$ cat config.mk
export PLATFORM = asap7
export DESIGN_NAME = current_sense_qualifier_flat
export DESIGN_NICKNAME = d
export VERILOG_FILES = /design/src/rtl/csq_pkg.sv /design/src/rtl/current_sense_qualifier_if.sv /design/src/rtl/csq_run_counter.sv /design/src/rtl/current_sense_qualifier.sv /design/src/flat_wrapper.sv
export SDC_FILE = /design/constraint.sdc
export NUM_CORES = 1
export LEC_CHECK = 0
export BUFFER_PORTS_ARGS = -buffer_cell BUFx3_ASAP7_75t_R
export CAP_MARGIN = 20
export CELL_PAD_IN_SITES_DETAIL_PLACEMENT = 0
export CELL_PAD_IN_SITES_GLOBAL_PLACEMENT = 1
export CORE_AREA = 1 1 5.7 7
export CORNER = WC
export CTS_CLUSTER_DIAMETER = 50
export DETAILED_ROUTE_END_ITERATION = 10
export DIE_AREA = 0 0 6.7 8
export PLACE_DENSITY = 0.82
export SKIP_LAST_GASP = 1
export SLEW_MARGIN = 40
export SYNTH_ARGS = -nofsm -noshare
export SYNTH_HDL_FRONTEND = slang
export SYNTH_SLANG_ARGS = --single-unit
$ cat constraint.sdc
# times in ps, capacitances in fF
create_clock -name clk -period 500 [get_ports clk]
set_input_delay 100 -clock clk [delete_from_list [all_inputs] [get_ports clk]]
set_output_delay 100 -clock clk [all_outputs]
set_load 3 [all_outputs]
$ cat src/rtl/csq_pkg.sv
// csq_pkg: shared types, default constants and helpers for current_sense_qualifier.
// Optional feature macro: CSQ_FAST_TRIP_EN (single-sample overcurrent trip).
package csq_pkg;

    // Short-circuit qualifier FSM states, also exported for debug.
    typedef enum logic [1:0] {
        ARMED    = 2'd0,
        COUNTING = 2'd1,
        TRIPPED  = 2'd2
    } short_state_e;

    localparam int CSQ_W           = 12;
    localparam int CSQ_HYST        = 16;
    localparam int CSQ_SIGN_DEB    = 4;
    localparam int CSQ_SHORT_LIMIT = 1800;
    localparam int CSQ_SHORT_CNT   = 2;
`ifdef CSQ_FAST_TRIP_EN
    localparam int CSQ_FAST_LIMIT  = 2000;
`endif

    // Working width for the magnitude helper; callers sign-extend into it and
    // cast the result back down to their sample width W.
    localparam int CSQ_MAG_W = 32;

    // Absolute value of a sign-extended sample. The most negative W-bit value
    // -2^(W-1) yields +2^(W-1), which still fits a W-bit unsigned result.
    function automatic logic [CSQ_MAG_W-1:0] csq_mag(input logic signed [CSQ_MAG_W-1:0] s);
        return (s < 0) ? CSQ_MAG_W'(-s) : CSQ_MAG_W'(s);
    endfunction

endpackage

$ cat src/rtl/current_sense_qualifier_if.sv
// current_sense_qualifier_if: sample stream in, qualified sign/short flags out.
// Handshake: sample is consumed on every cycle where sample_valid is 1; there is
// no ready/backpressure, so the source may present a new sample every cycle.
interface current_sense_qualifier_if #(
    parameter int W = 12
);
    logic         sample_valid;
    logic [W-1:0] sample;
    logic         short_clr;
    logic         curr_sign;
    logic         sign_change;
    logic         short;
    logic [1:0]   short_state;

    // Sample source / downstream FSM side.
    modport master (
        output sample_valid, sample, short_clr,
        input  curr_sign, sign_change, short, short_state
    );

    // Qualifier side.
    modport slave (
        input  sample_valid, sample, short_clr,
        output curr_sign, sign_change, short, short_state
    );
endinterface

$ cat src/rtl/csq_run_counter.sv
// csq_run_counter: saturating run-length counter with inc / clear / hold.
// hit flags that the increment applied this cycle reaches LIMIT. With
// CLR_AT_LIMIT set, the counter restarts from zero on that hit instead of
// sitting at LIMIT. clr has priority over inc; neither asserted means hold.
module csq_run_counter #(
    parameter int LIMIT        = 4,
    parameter bit CLR_AT_LIMIT = 1'b0
) (
    input  logic clk,
    input  logic rst,
    input  logic inc,
    input  logic clr,
    output logic hit
);
    localparam int CW = $clog2(LIMIT + 1);

    logic [CW-1:0] count_q;
    logic [CW-1:0] count_d;

    assign hit = inc && (count_q >= CW'(LIMIT - 1));

    // Next count: clear, saturating increment, or hold.
    always_comb begin
        count_d = count_q;
        if (clr || (CLR_AT_LIMIT && hit)) begin
            count_d = '0;
        end else if (inc && (count_q < CW'(LIMIT))) begin
            count_d = count_q + CW'(1);
        end
    end

    // Count register.
    always_ff @(posedge clk) begin
        if (rst) begin
            count_q <= '0;
        end else begin
            count_q <= count_d;
        end
    end
endmodule

$ cat src/rtl/current_sense_qualifier.sv
// current_sense_qualifier: turns the signed load-current sample stream into a
// debounced polarity (curr_sign, with a dead band around zero) and a latched
// overcurrent flag (short) for the load-switching FSM. Two register stages:
// stage 1 captures per-sample flags, stage 2 holds the qualified outputs.
// Optional feature macro: CSQ_FAST_TRIP_EN adds a single-sample trip at
// FAST_LIMIT on top of the SHORT_CNT consecutive-sample trip.
module current_sense_qualifier
    import csq_pkg::*;
#(
    parameter int W           = CSQ_W,
    parameter int HYST        = CSQ_HYST,
    parameter int SIGN_DEB    = CSQ_SIGN_DEB,
    parameter int SHORT_LIMIT = CSQ_SHORT_LIMIT,
    parameter int SHORT_CNT   = CSQ_SHORT_CNT
`ifdef CSQ_FAST_TRIP_EN
    ,
    parameter int FAST_LIMIT  = CSQ_FAST_LIMIT
`endif
) (
    input logic                        clk,
    input logic                        rst,
    current_sense_qualifier_if.slave   bus
);

    // ---------------- stage 1: per-sample flags ----------------
    logic signed [CSQ_MAG_W-1:0] samp_ext;
    logic [W-1:0]                mag;

    assign samp_ext = {{(CSQ_MAG_W - W){bus.sample[W-1]}}, bus.sample};
    assign mag      = W'(csq_mag(samp_ext));

    logic v1_q, v1_d;
    logic pos_q, pos_d;
    logic neg_q, neg_d;
    logic over_q, over_d;
`ifdef CSQ_FAST_TRIP_EN
    logic fast_q, fast_d;
`endif

    // Flags are qualified by sample_valid so an empty stage never reads as over/pos/neg.
    always_comb begin
        v1_d   = bus.sample_valid;
        pos_d  = bus.sample_valid && (samp_ext > HYST);
        neg_d  = bus.sample_valid && (samp_ext < -HYST);
        over_d = bus.sample_valid && ({{(CSQ_MAG_W - W){1'b0}}, mag} >= SHORT_LIMIT);
`ifdef CSQ_FAST_TRIP_EN
        fast_d = bus.sample_valid && ({{(CSQ_MAG_W - W){1'b0}}, mag} >= FAST_LIMIT);
`endif
    end

    // Stage-1 registers; reset drops any in-flight sample.
    always_ff @(posedge clk) begin
        if (rst) begin
            v1_q   <= 1'b0;
            pos_q  <= 1'b0;
            neg_q  <= 1'b0;
            over_q <= 1'b0;
`ifdef CSQ_FAST_TRIP_EN
            fast_q <= 1'b0;
`endif
        end else begin
            v1_q   <= v1_d;
            pos_q  <= pos_d;
            neg_q  <= neg_d;
            over_q <= over_d;
`ifdef CSQ_FAST_TRIP_EN
            fast_q <= fast_d;
`endif
        end
    end

    // ---------------- sign qualifier ----------------
    logic curr_sign_q, curr_sign_d;
    logic sign_change_q, sign_change_d;
    logic opposing;
    logic agreeing;
    logic run_hit;

    // In-band samples assert neither, so the run simply holds across them.
    assign opposing = v1_q && (curr_sign_q ? neg_q : pos_q);
    assign agreeing = v1_q && (curr_sign_q ? pos_q : neg_q);

    csq_run_counter #(
        .LIMIT        (SIGN_DEB),
        .CLR_AT_LIMIT (1'b1)
    ) u_sign_run (
        .clk (clk),
        .rst (rst),
        .inc (opposing),
        .clr (agreeing),
        .hit (run_hit)
    );

    // Flip polarity and pulse sign_change when the opposing run completes.
    always_comb begin
        curr_sign_d   = curr_sign_q;
        sign_change_d = 1'b0;
        if (run_hit) begin
            curr_sign_d   = ~curr_sign_q;
            sign_change_d = 1'b1;
        end
    end

    // Sign output registers; polarity resets to positive.
    always_ff @(posedge clk) begin
        if (rst) begin
            curr_sign_q   <= 1'b1;
            sign_change_q <= 1'b0;
        end else begin
            curr_sign_q   <= curr_sign_d;
            sign_change_q <= sign_change_d;
        end
    end

    // ---------------- short FSM ----------------
    short_state_e state_q, state_d;
    logic         short_q, short_d;
    logic         ocnt_inc;
    logic         ocnt_clr;
    logic         ocnt_hit;
    logic         clr_ok;

    // A clear is only honoured when the stage-1 sample is not itself over limit.
    assign clr_ok   = bus.short_clr && !over_q;
    // Counter controls depend only on registered state so the FSM can read hit freely.
    assign ocnt_inc = v1_q && over_q && (state_q != TRIPPED);
    assign ocnt_clr = ((state_q == COUNTING) && v1_q && !over_q) ||
                      ((state_q == TRIPPED) && clr_ok);

    csq_run_counter #(
        .LIMIT        (SHORT_CNT),
        .CLR_AT_LIMIT (1'b0)
    ) u_over_run (
        .clk (clk),
        .rst (rst),
        .inc (ocnt_inc),
        .clr (ocnt_clr),
        .hit (ocnt_hit)
    );

    // Next state: arm, count consecutive over samples, latch trip until cleared.
    always_comb begin
        state_d = state_q;
        case (state_q)
            ARMED: begin
                if (v1_q && over_q) begin
                    state_d = ocnt_hit ? TRIPPED : COUNTING;
                end
            end
            COUNTING: begin
                if (v1_q) begin
                    if (!over_q) begin
                        state_d = ARMED;
                    end else if (ocnt_hit) begin
                        state_d = TRIPPED;
                    end
                end
            end
            TRIPPED: begin
                if (clr_ok) begin
                    state_d = ARMED;
                end
            end
            default: begin
                state_d = ARMED;
            end
        endcase
`ifdef CSQ_FAST_TRIP_EN
        if (v1_q && fast_q && (state_q != TRIPPED)) begin
            state_d = TRIPPED;
        end
`endif
        short_d = (state_d == TRIPPED);
    end

    // FSM state and registered short decode.
    always_ff @(posedge clk) begin
        if (rst) begin
            state_q <= ARMED;
            short_q <= 1'b0;
        end else begin
            state_q <= state_d;
            short_q <= short_d;
        end
    end

    assign bus.curr_sign   = curr_sign_q;
    assign bus.sign_change = sign_change_q;
    assign bus.short       = short_q;
    assign bus.short_state = state_q;

endmodule

$ cat src/flat_wrapper.sv
// flat-port wrapper written by rule: the top's interface ports become plain ports
module current_sense_qualifier_flat import csq_pkg::*;
#(
    parameter int W           = CSQ_W,
    parameter int HYST        = CSQ_HYST,
    parameter int SIGN_DEB    = CSQ_SIGN_DEB,
    parameter int SHORT_LIMIT = CSQ_SHORT_LIMIT,
    parameter int SHORT_CNT   = CSQ_SHORT_CNT

)
  (clk, rst, bus_sample_valid, bus_sample, bus_short_clr, bus_curr_sign, bus_sign_change, bus_short, bus_short_state);
  current_sense_qualifier_if #(.W(W)) bus_i ();
  input logic clk;
  input logic rst;
  input wire logic [$bits(bus_i.sample_valid)-1:0] bus_sample_valid;
  input wire logic [$bits(bus_i.sample)-1:0] bus_sample;
  input wire logic [$bits(bus_i.short_clr)-1:0] bus_short_clr;
  output wire logic [$bits(bus_i.curr_sign)-1:0] bus_curr_sign;
  output wire logic [$bits(bus_i.sign_change)-1:0] bus_sign_change;
  output wire logic [$bits(bus_i.short)-1:0] bus_short;
  output wire logic [$bits(bus_i.short_state)-1:0] bus_short_state;
  assign bus_i.sample_valid = bus_sample_valid;
  assign bus_i.sample = bus_sample;
  assign bus_i.short_clr = bus_short_clr;
  assign bus_curr_sign = bus_i.curr_sign;
  assign bus_sign_change = bus_i.sign_change;
  assign bus_short = bus_i.short;
  assign bus_short_state = bus_i.short_state;
  current_sense_qualifier #(.W(W), .HYST(HYST), .SIGN_DEB(SIGN_DEB), .SHORT_LIMIT(SHORT_LIMIT), .SHORT_CNT(SHORT_CNT)) u_core (.clk(clk), .rst(rst), .bus(bus_i));
endmodule
==> results.py, run 1 <==
metrics = {
    "yosys": {
        "cell_area_synth_um2": 10.2,
        "synth.distinct_cells": 25,
        "yosysWarningCount": 1,
        "postSynthRegisterBits": 13,
        "postSynth.asyncResetShare_pct": 0,
        "netlist_instances": 82,
        "post-synth-top-area-cell": "DFFHQNx1_ASAP7_75t_R",
        "ys_top_cells_by_count": "13 x DFFHQNx1_ASAP7_75t_R, 11 x AND3x1_ASAP7_75t_R, 11 x INVx1_ASAP7_75t_R",
        "library_cell_with_the_highest_instance_count_after_synthesis": "DFFHQNx1_ASAP7_75t_R",
        "syn_nets": 98,
        "yosys-top-cells-area": "DFFHQNx1_ASAP7_75t_R 37%, AND3x1_ASAP7_75t_R 9.5%, OA21x2_ASAP7_75t_R 6.0%",
        "synthDominantCellAreaShare_pct": 37.2,
        "syn_avg_cell_area_um2": 0.124,
        "ys_seq_area_share_pct": 37.2,
        "synth-main-ff-cell": "DFFHQNx1_ASAP7_75t_R",
    },
    "grt": {
        "global_route_wire_length_before_repair_um": 310,
        "global_route.overflow_total": 0,
        "via_count_of_the_first_global_routing_pass": 763,
        "grt_start_max_net_pins": 9,
        "grtUsageTotal_pct": 4.61,
    },
    "setup_path": {
        "crit_end": "bus_curr_sign",
        "critPathCaptureType": "output pin",
        "timing.rr.end": "u_core.u_sign_run.count_q[1]",
        "slowest_stage": "DFFHQNx1_ASAP7_75t_R",
        "crit_path_start_kind": "flip-flop",
        "biggest_fanout_along_the_worst_timing_path": 5,
        "criticalPathCategory": "reg2out",
        "worst_r2r_path_depth": 4,
        "crit_path_max_incr_delay_ps": 112,
        "critical_path.startpoint": "u_core.bus.curr_sign",
        "r2r_setup_slack_ps": 196,
        "worst_ep_required_time_ps": 400,
        "cp_cell_sequence": "INVx2 > BUFx3",
        "cp.arrival_ps": 248,
        "crit-reg2reg-launch": "u_core.bus.curr_sign",
    },
    "place": {
        "dpl.hpwl_um": 147,
        "placement.io_buffers": 20,
        "detailed_place.area_um2": 13.0,
        "gp_congestion": 0.491,
    },
    "floorplan": {
        "core.rowCount": 21,
        "floorplan.initialDensity_pct": 38.7,
        "die_width_um": 6.70,
        "die_y_um": 8,
        "die_area_um2": 53.6,
        "design.core.area_um2": 26.3,
        "top_level_ports": 21,
    },
    "layout": {
        "filler_cell_count": 152,
        "seqCellArea_um2": 3.79,
        "final_cell_area_um2": 13.4,
        "final_cell_utilization_of_the_core_pct": 50.9,
        "multi_input_area_um2": 5.48,
        "drive_gt1_share_pct": 42.3,
        "final_net_count": 121,
        "antenna-diode-count": 0,
        "area_growth_pct": 31.8,
    },
    "detailed_routing": {
        "num_vias": 771,
        "drt-pass1-iter-count": 2,
        "post-route-drc-count": 0,
        "routed_wire_length_per_instance_um": 1.22,
        "routed_via_density": 5.28,
        "totalWireLength_um": 178,
        "postRouteAntennaNets": 0,
        "initialDrtViolationCount": 16,
    },
    "clock_tree": {
        "cts_inserted_buffers": 3,
        "clock_tree_from_tritoncts": "built",
        "cts_max_path_buffers": 2,
        "htreeDepth": 1,
        "tritoncts_num_sinks": 13,
        "postCtsSetupBuffers": 0,
        "postCtsHoldBufs": 0,
        "cts_repair_resizes": 0,
        "path_clk_slew_ps": 42,
        "cts_root_buf": "BUFx2_ASAP7_75t_R",
        "clkLatencyLatePin_ps": 63,
    },
    "timing": {
        "final.setup.tns_ps": 0,
        "fin_hold_ws_ps": 48.9,
        "timing.slew.headroom_pct": 74.0,
        "max_clock_skew_ps": 6.21,
        "report.final.setup_viol": 0,
        "max_slew.worst_pin.slew_ps": 83.2,
        "finalCritPeriodShare_pct": 69.6,
        "final.min_clock_period_ps": 348,
        "timing.fmax_mhz": 2870,
        "timing_max_transition_violations_final": 0,
        "finalHoldViolCount": 0,
        "rsz0062_at_grt": "false",
    },
    "hold_path": {
        "hp-class": "in2reg",
    },
    "power_and_ir_drop": {
        "leakage_power_figure_nw": 173,
        "irDropWorstVdd_mv": 1.81,
        "power-per-cell-area_nw_per_um2": 3720,
        "power.total_mw": 0.0499,
    },
    "run_status": {
        "status": "completed",
    },
    "run": {
        "drv_cap": 0,
    },
}
-- how the worst min path moves through the flow --
| stage | start | end | slack [ps] | cells past startpoint |
|---|---|---|---|---|
| after floorplan | u_core.u_over_run.count_q[1] | u_core.u_over_run.count_q[1] | 90 | 1 |
| after global routing | rst | u_core.bus.short | 48 | 2 |
| after CTS | rst | u_core.bus.short | 49 | 2 |
| final | rst | u_core.bus.short | 49 | 2 |
| after detailed placement | u_core.u_over_run.count_q[1] | u_core.u_over_run.count_q[1] | 100 | 1 |
| after global placement | u_core.u_over_run.count_q[1] | u_core.u_over_run.count_q[1] | 98 | 1 |
-- critical path: cells and delay by family (launching register included) --
family | cells | cell delay, ps
flip-flops | 1 | 112
buffers and inverters | 2 | 72
-- cell families (layout without fill, tap and decap cells) --
logic type	count (synthesis)	count (layout)	share of synthesized area [%]
simple gates	32	32	29.9
compound gates	20	20	23.9
buf+inv	17	39	8.88
flops	13	13	37.2
-- stage by stage --
| step | setup WS, ps | cells |
|---|---|---|
| global route | 141 | 146 |
| global placement | 205 | 142 |
| floorplan | 206 | 82 |
| detailed placement | 202 | 142 |
| CTS | 151 | 146 |
| finish | 152 | 146 |
-- cells in the final DEF (no fill, tap or decap), drive strengths merged, types with 2 or more instances in the layout --
master	instances
OAI21	2
OA21	6
OR3	6
NAND2	2
AO21	5
AOI211	2
AND2	6
AND4	4
INV	15
AND3	11
BUF	24
DFFHQN	13
-- flip-flops by register name, summed over array words and instances (netlist names) --
| name | flops |
|---|---|
| u_core.bus.short | 1 |
| u_core.bus.sign_change | 1 |
| u_core.bus.short_state | 1 |
| u_core.v1_q | 1 |
| u_core.bus.curr_sign | 1 |
| u_core.pos_q | 1 |
| u_core.u_sign_run.count_q | 3 |
| u_core.over_q | 1 |
| u_core.neg_q | 1 |
| u_core.u_over_run.count_q | 2 |
-- layout make-up --
class | count | area share (%)
Sequential cell | 13 | 28.3
Inverter | 15 | 5.54
Tap cell | 42 | 9.13
Clock buffer | 4 | 3.15
Multi-Input combinational cell | 52 | 40.9
Timing Repair Buffer | 20 | 13.0
-- power breakdown --
part / total (mW) / switching, mW / internal, mW
Sequential: 0.0250 / 0.000428 / 0.0245
Combinational: 0.00523 / 0.00203 / 0.00307
Clock: 0.0197 / 0.00836 / 0.0113
-- layer usage --
metal / global-route usage (%) / up-vias / wire length [um]
M2: 7.84 / 390 / 59
M3: 9.01 / 36 / 88
M1: - / 330 / -
M7: 0 / - / 0
M4: 3.15 / 15 / 17
M6: 0 / 0 / 0
M5: 2.75 / 0 / 12
No activity file was read; power rests on OpenSTA's default activity.
==> run 2, diff against run 1 <==
ABC_AREA = 1   (was default)
CORE_AREA = 1 1 6.2 7.7   (was 1 1 5.7 7)
DIE_AREA = 0 0 7.2 8.7   (was 0 0 6.7 8)
PLACE_DENSITY = 0.79   (was 0.82)
clock period = 310 ps   (was 500 ps; I/O delays follow)
==> run 2 against run 1 <==
Combinational power grew 110%. Sequential power is 61% higher. Utilization fell by 5.6 points. Largest cell class unchanged.
==> results.py, run 2 <==
metrics = {
    "clock_tree": {
        "clkLatencyLatePin_ps": 63,
        "cts_repair_resizes": 0,
        "cts_root_buf": "BUFx2_ASAP7_75t_R",
        "cts_max_path_buffers": 2,
        "postCtsSetupBuffers": 0,
        "clock_tree_from_tritoncts": "built",
        "postCtsHoldBufs": 0,
        "tritoncts_num_sinks": 13,
        "path_clk_slew_ps": 40,
        "htreeDepth": 1,
        "cts_inserted_buffers": 3,
    },
    "place": {
        "dp_cells": 163,
        "placement.io_buffers": 20,
        "gp_congestion": 0.483,
        "dpl.hpwl_um": 168,
    },
    "setup_path": {
        "crit_path_start_kind": "flip-flop",
        "slowest_stage": "DFFHQNx1_ASAP7_75t_R",
        "r2r_setup_slack_ps": 13,
        "cp.arrival_ps": 238,
        "criticalPathCategory": "reg2out",
        "timing.rr.end": "u_core.u_sign_run.count_q[1]",
        "cp_cell_sequence": "INVx6 > BUFx6f",
        "crit_path_max_incr_delay_ps": 116,
        "worst_r2r_path_depth": 5,
        "critPathCaptureType": "output pin",
        "crit-reg2reg-launch": "u_core.bus.curr_sign",
        "critical_path_buf_inv_count": 2,
        "biggest_fanout_along_the_worst_timing_path": 4,
        "critical_path.startpoint": "u_core.bus.curr_sign",
        "gate_family_responsible_for_the_most_delay_along_the_worst_path": "flip-flops",
        "worst_ep_required_time_ps": 248,
    },
    "yosys": {
        "syn_avg_cell_area_um2": 0.121,
        "postSynth.asyncResetShare_pct": 0,
        "synthDominantCellAreaShare_pct": 32.7,
        "post-synth-top-area-cell": "DFFHQNx1_ASAP7_75t_R",
        "synth-main-ff-cell": "DFFHQNx1_ASAP7_75t_R",
        "ys_top_cells_by_count": "14 x NAND2x1_ASAP7_75t_R, 13 x DFFHQNx1_ASAP7_75t_R, 13 x INVx1_ASAP7_75t_R",
        "postSynthRegisterBits": 13,
        "yosys-top-cells-area": "DFFHQNx1_ASAP7_75t_R 33%, NAND2x1_ASAP7_75t_R 11%, AOI21x1_ASAP7_75t_R 10%",
        "ys_seq_area_share_pct": 32.7,
        "netlist_instances": 96,
        "synth.distinct_cells": 22,
        "cell_area_synth_um2": 11.6,
        "yosysWarningCount": 1,
        "library_cell_with_the_highest_instance_count_after_synthesis": "NAND2x1_ASAP7_75t_R",
        "syn_nets": 112,
    },
    "layout": {
        "drive_gt1_share_pct": 32.8,
        "filler_cell_count": 181,
        "max_flop_register": "u_core.u_sign_run.count_q",
        "largest_register_ffs": 3,
        "area_growth_pct": 29.9,
        "antenna-diode-count": 0,
        "most-common-layout-cells": "19 x BUFx3_ASAP7_75t_R, 14 x NAND2x1_ASAP7_75t_R, 13 x INVx1_ASAP7_75t_R, 13 x DFFHQNx1_ASAP7_75t_R",
        "stdcell_count": 167,
        "final_net_count": 136,
        "layout_top_registers": "u_core.u_sign_run.count_q x3, u_core.u_over_run.count_q x2",
        "final_common_cell": "BUFx3_ASAP7_75t_R",
    },
    "floorplan": {
        "die_width_um": 7.20,
        "design.core.area_um2": 33.2,
        "die_y_um": 8.70,
        "die_area_um2": 62.6,
        "core.rowCount": 24,
        "top_level_ports": 21,
        "floorplan.initialDensity_pct": 34.9,
    },
    "hold_path": {
        "hp-class": "in2reg",
        "whs_path_depth": 2,
        "timing.hold.worst.start": "rst",
        "holdPathEnd": "u_core.bus.short",
    },
    "detailed_routing": {
        "drt-pass1-iter-count": 2,
        "postRouteAntennaNets": 0,
        "post-route-drc-count": 0,
        "totalWireLength_um": 185,
        "num_vias": 768,
        "routed_wire_length_per_instance_um": 1.11,
        "initialDrtViolationCount": 17,
        "routed_via_density": 4.60,
    },
    "grt": {
        "grtUsageTotal_pct": 4.15,
        "grt_start_max_net_pins": 9,
        "global_route_wire_length_before_repair_um": 322,
        "global_route.overflow_total": 0,
        "via_count_of_the_first_global_routing_pass": 809,
    },
    "power_and_ir_drop": {
        "power-per-cell-area_nw_per_um2": 5490,
        "irDropWorstVdd_mv": 2.01,
        "power.total_mw": 0.0826,
        "leakage_power_figure_nw": 179,
    },
    "timing": {
        "timing.slew.headroom_pct": 72.3,
        "max_clock_skew_ps": 5.51,
        "finalCritPeriodShare_pct": 96.9,
        "max_slew.worst_pin.slew_ps": 88.8,
        "timing.fmax_mhz": 3330,
        "timing_max_transition_violations_final": 0,
        "final.min_clock_period_ps": 300,
        "report.final.setup_viol": 0,
        "finalHoldViolCount": 0,
    },
    "run": {
        "drv_cap": 0,
    },
    "run_status": {
        "status": "completed",
    },
}
## run 2: final cells by class
class	count	area, um2	share of cell area, %
Multi-Input combinational cell	65	6.75	44.8
Sequential cell	13	3.79	25.2
Timing Repair Buffer	22	1.95	13.0
Tap cell	48	1.40	9.29
Inverter	15	0.744	4.94
Clock buffer	4	0.423	2.81
## run 2: cells by family (layout without fill, tap and decap cells)
kind of cell,count (synthesis),count (layout),share of synthesized area [%]
AOI/OAI and AO/OA,20,20,19.0
buffers and inverters,18,41,9.06
DFF,13,13,32.7
and+or+nand+nor,45,45,39.2
## run 2: worst max-delay path by stage
stage	endpoint	slack, ps	cells after the start
5_1_grt	u_core.u_sign_run.count_q[2]	-1	5
2_1_floorplan	u_core.u_sign_run.count_q[0]	14	5
4_1_cts	bus_curr_sign	4	2
3_3_place_gp	u_core.u_sign_run.count_q[0]	28	5
6_report	bus_curr_sign	10	2
3_5_place_dp	u_core.u_sign_run.count_q[2]	21	5
## run 2: routing by layer
layer,vias up,global-route usage (%),wire length (um)
M1,349,-,-
M5,0,2.44,8
M7,-,0,0
M3,32,9.43,102
M4,9,1.77,14
M2,378,6.32,59
M6,0,0,0
## run 2: power breakdown
group	switching (mW)	internal [mW]
Sequential	0.000800	0.0394
Clock	0.0132	0.0183
Combinational	0.00528	0.00548
Total	0.0193	0.0632
## run 2: stage by stage
| stage | hold WS (ps) | util [%] | setup slack [ps] | instance area (um2) | TNS [ps] |
|---|---|---|---|---|---|
| after global routing | 19.7 | 45.3 | -1.29 | 15.1 | -2.53 |
| after floorplan | 75.8 | - | 14.2 | 11.6 | 0 |
| after global placement | 88.1 | 43.9 | 28.0 | 14.6 | 0 |
| final | 22.6 | 45.3 | 9.55 | 15.1 | 0 |
| after detailed placement | 89.1 | 43.9 | 20.6 | 14.6 | 0 |
| after CTS | 21.6 | 45.1 | 3.88 | 15.0 | 0 |
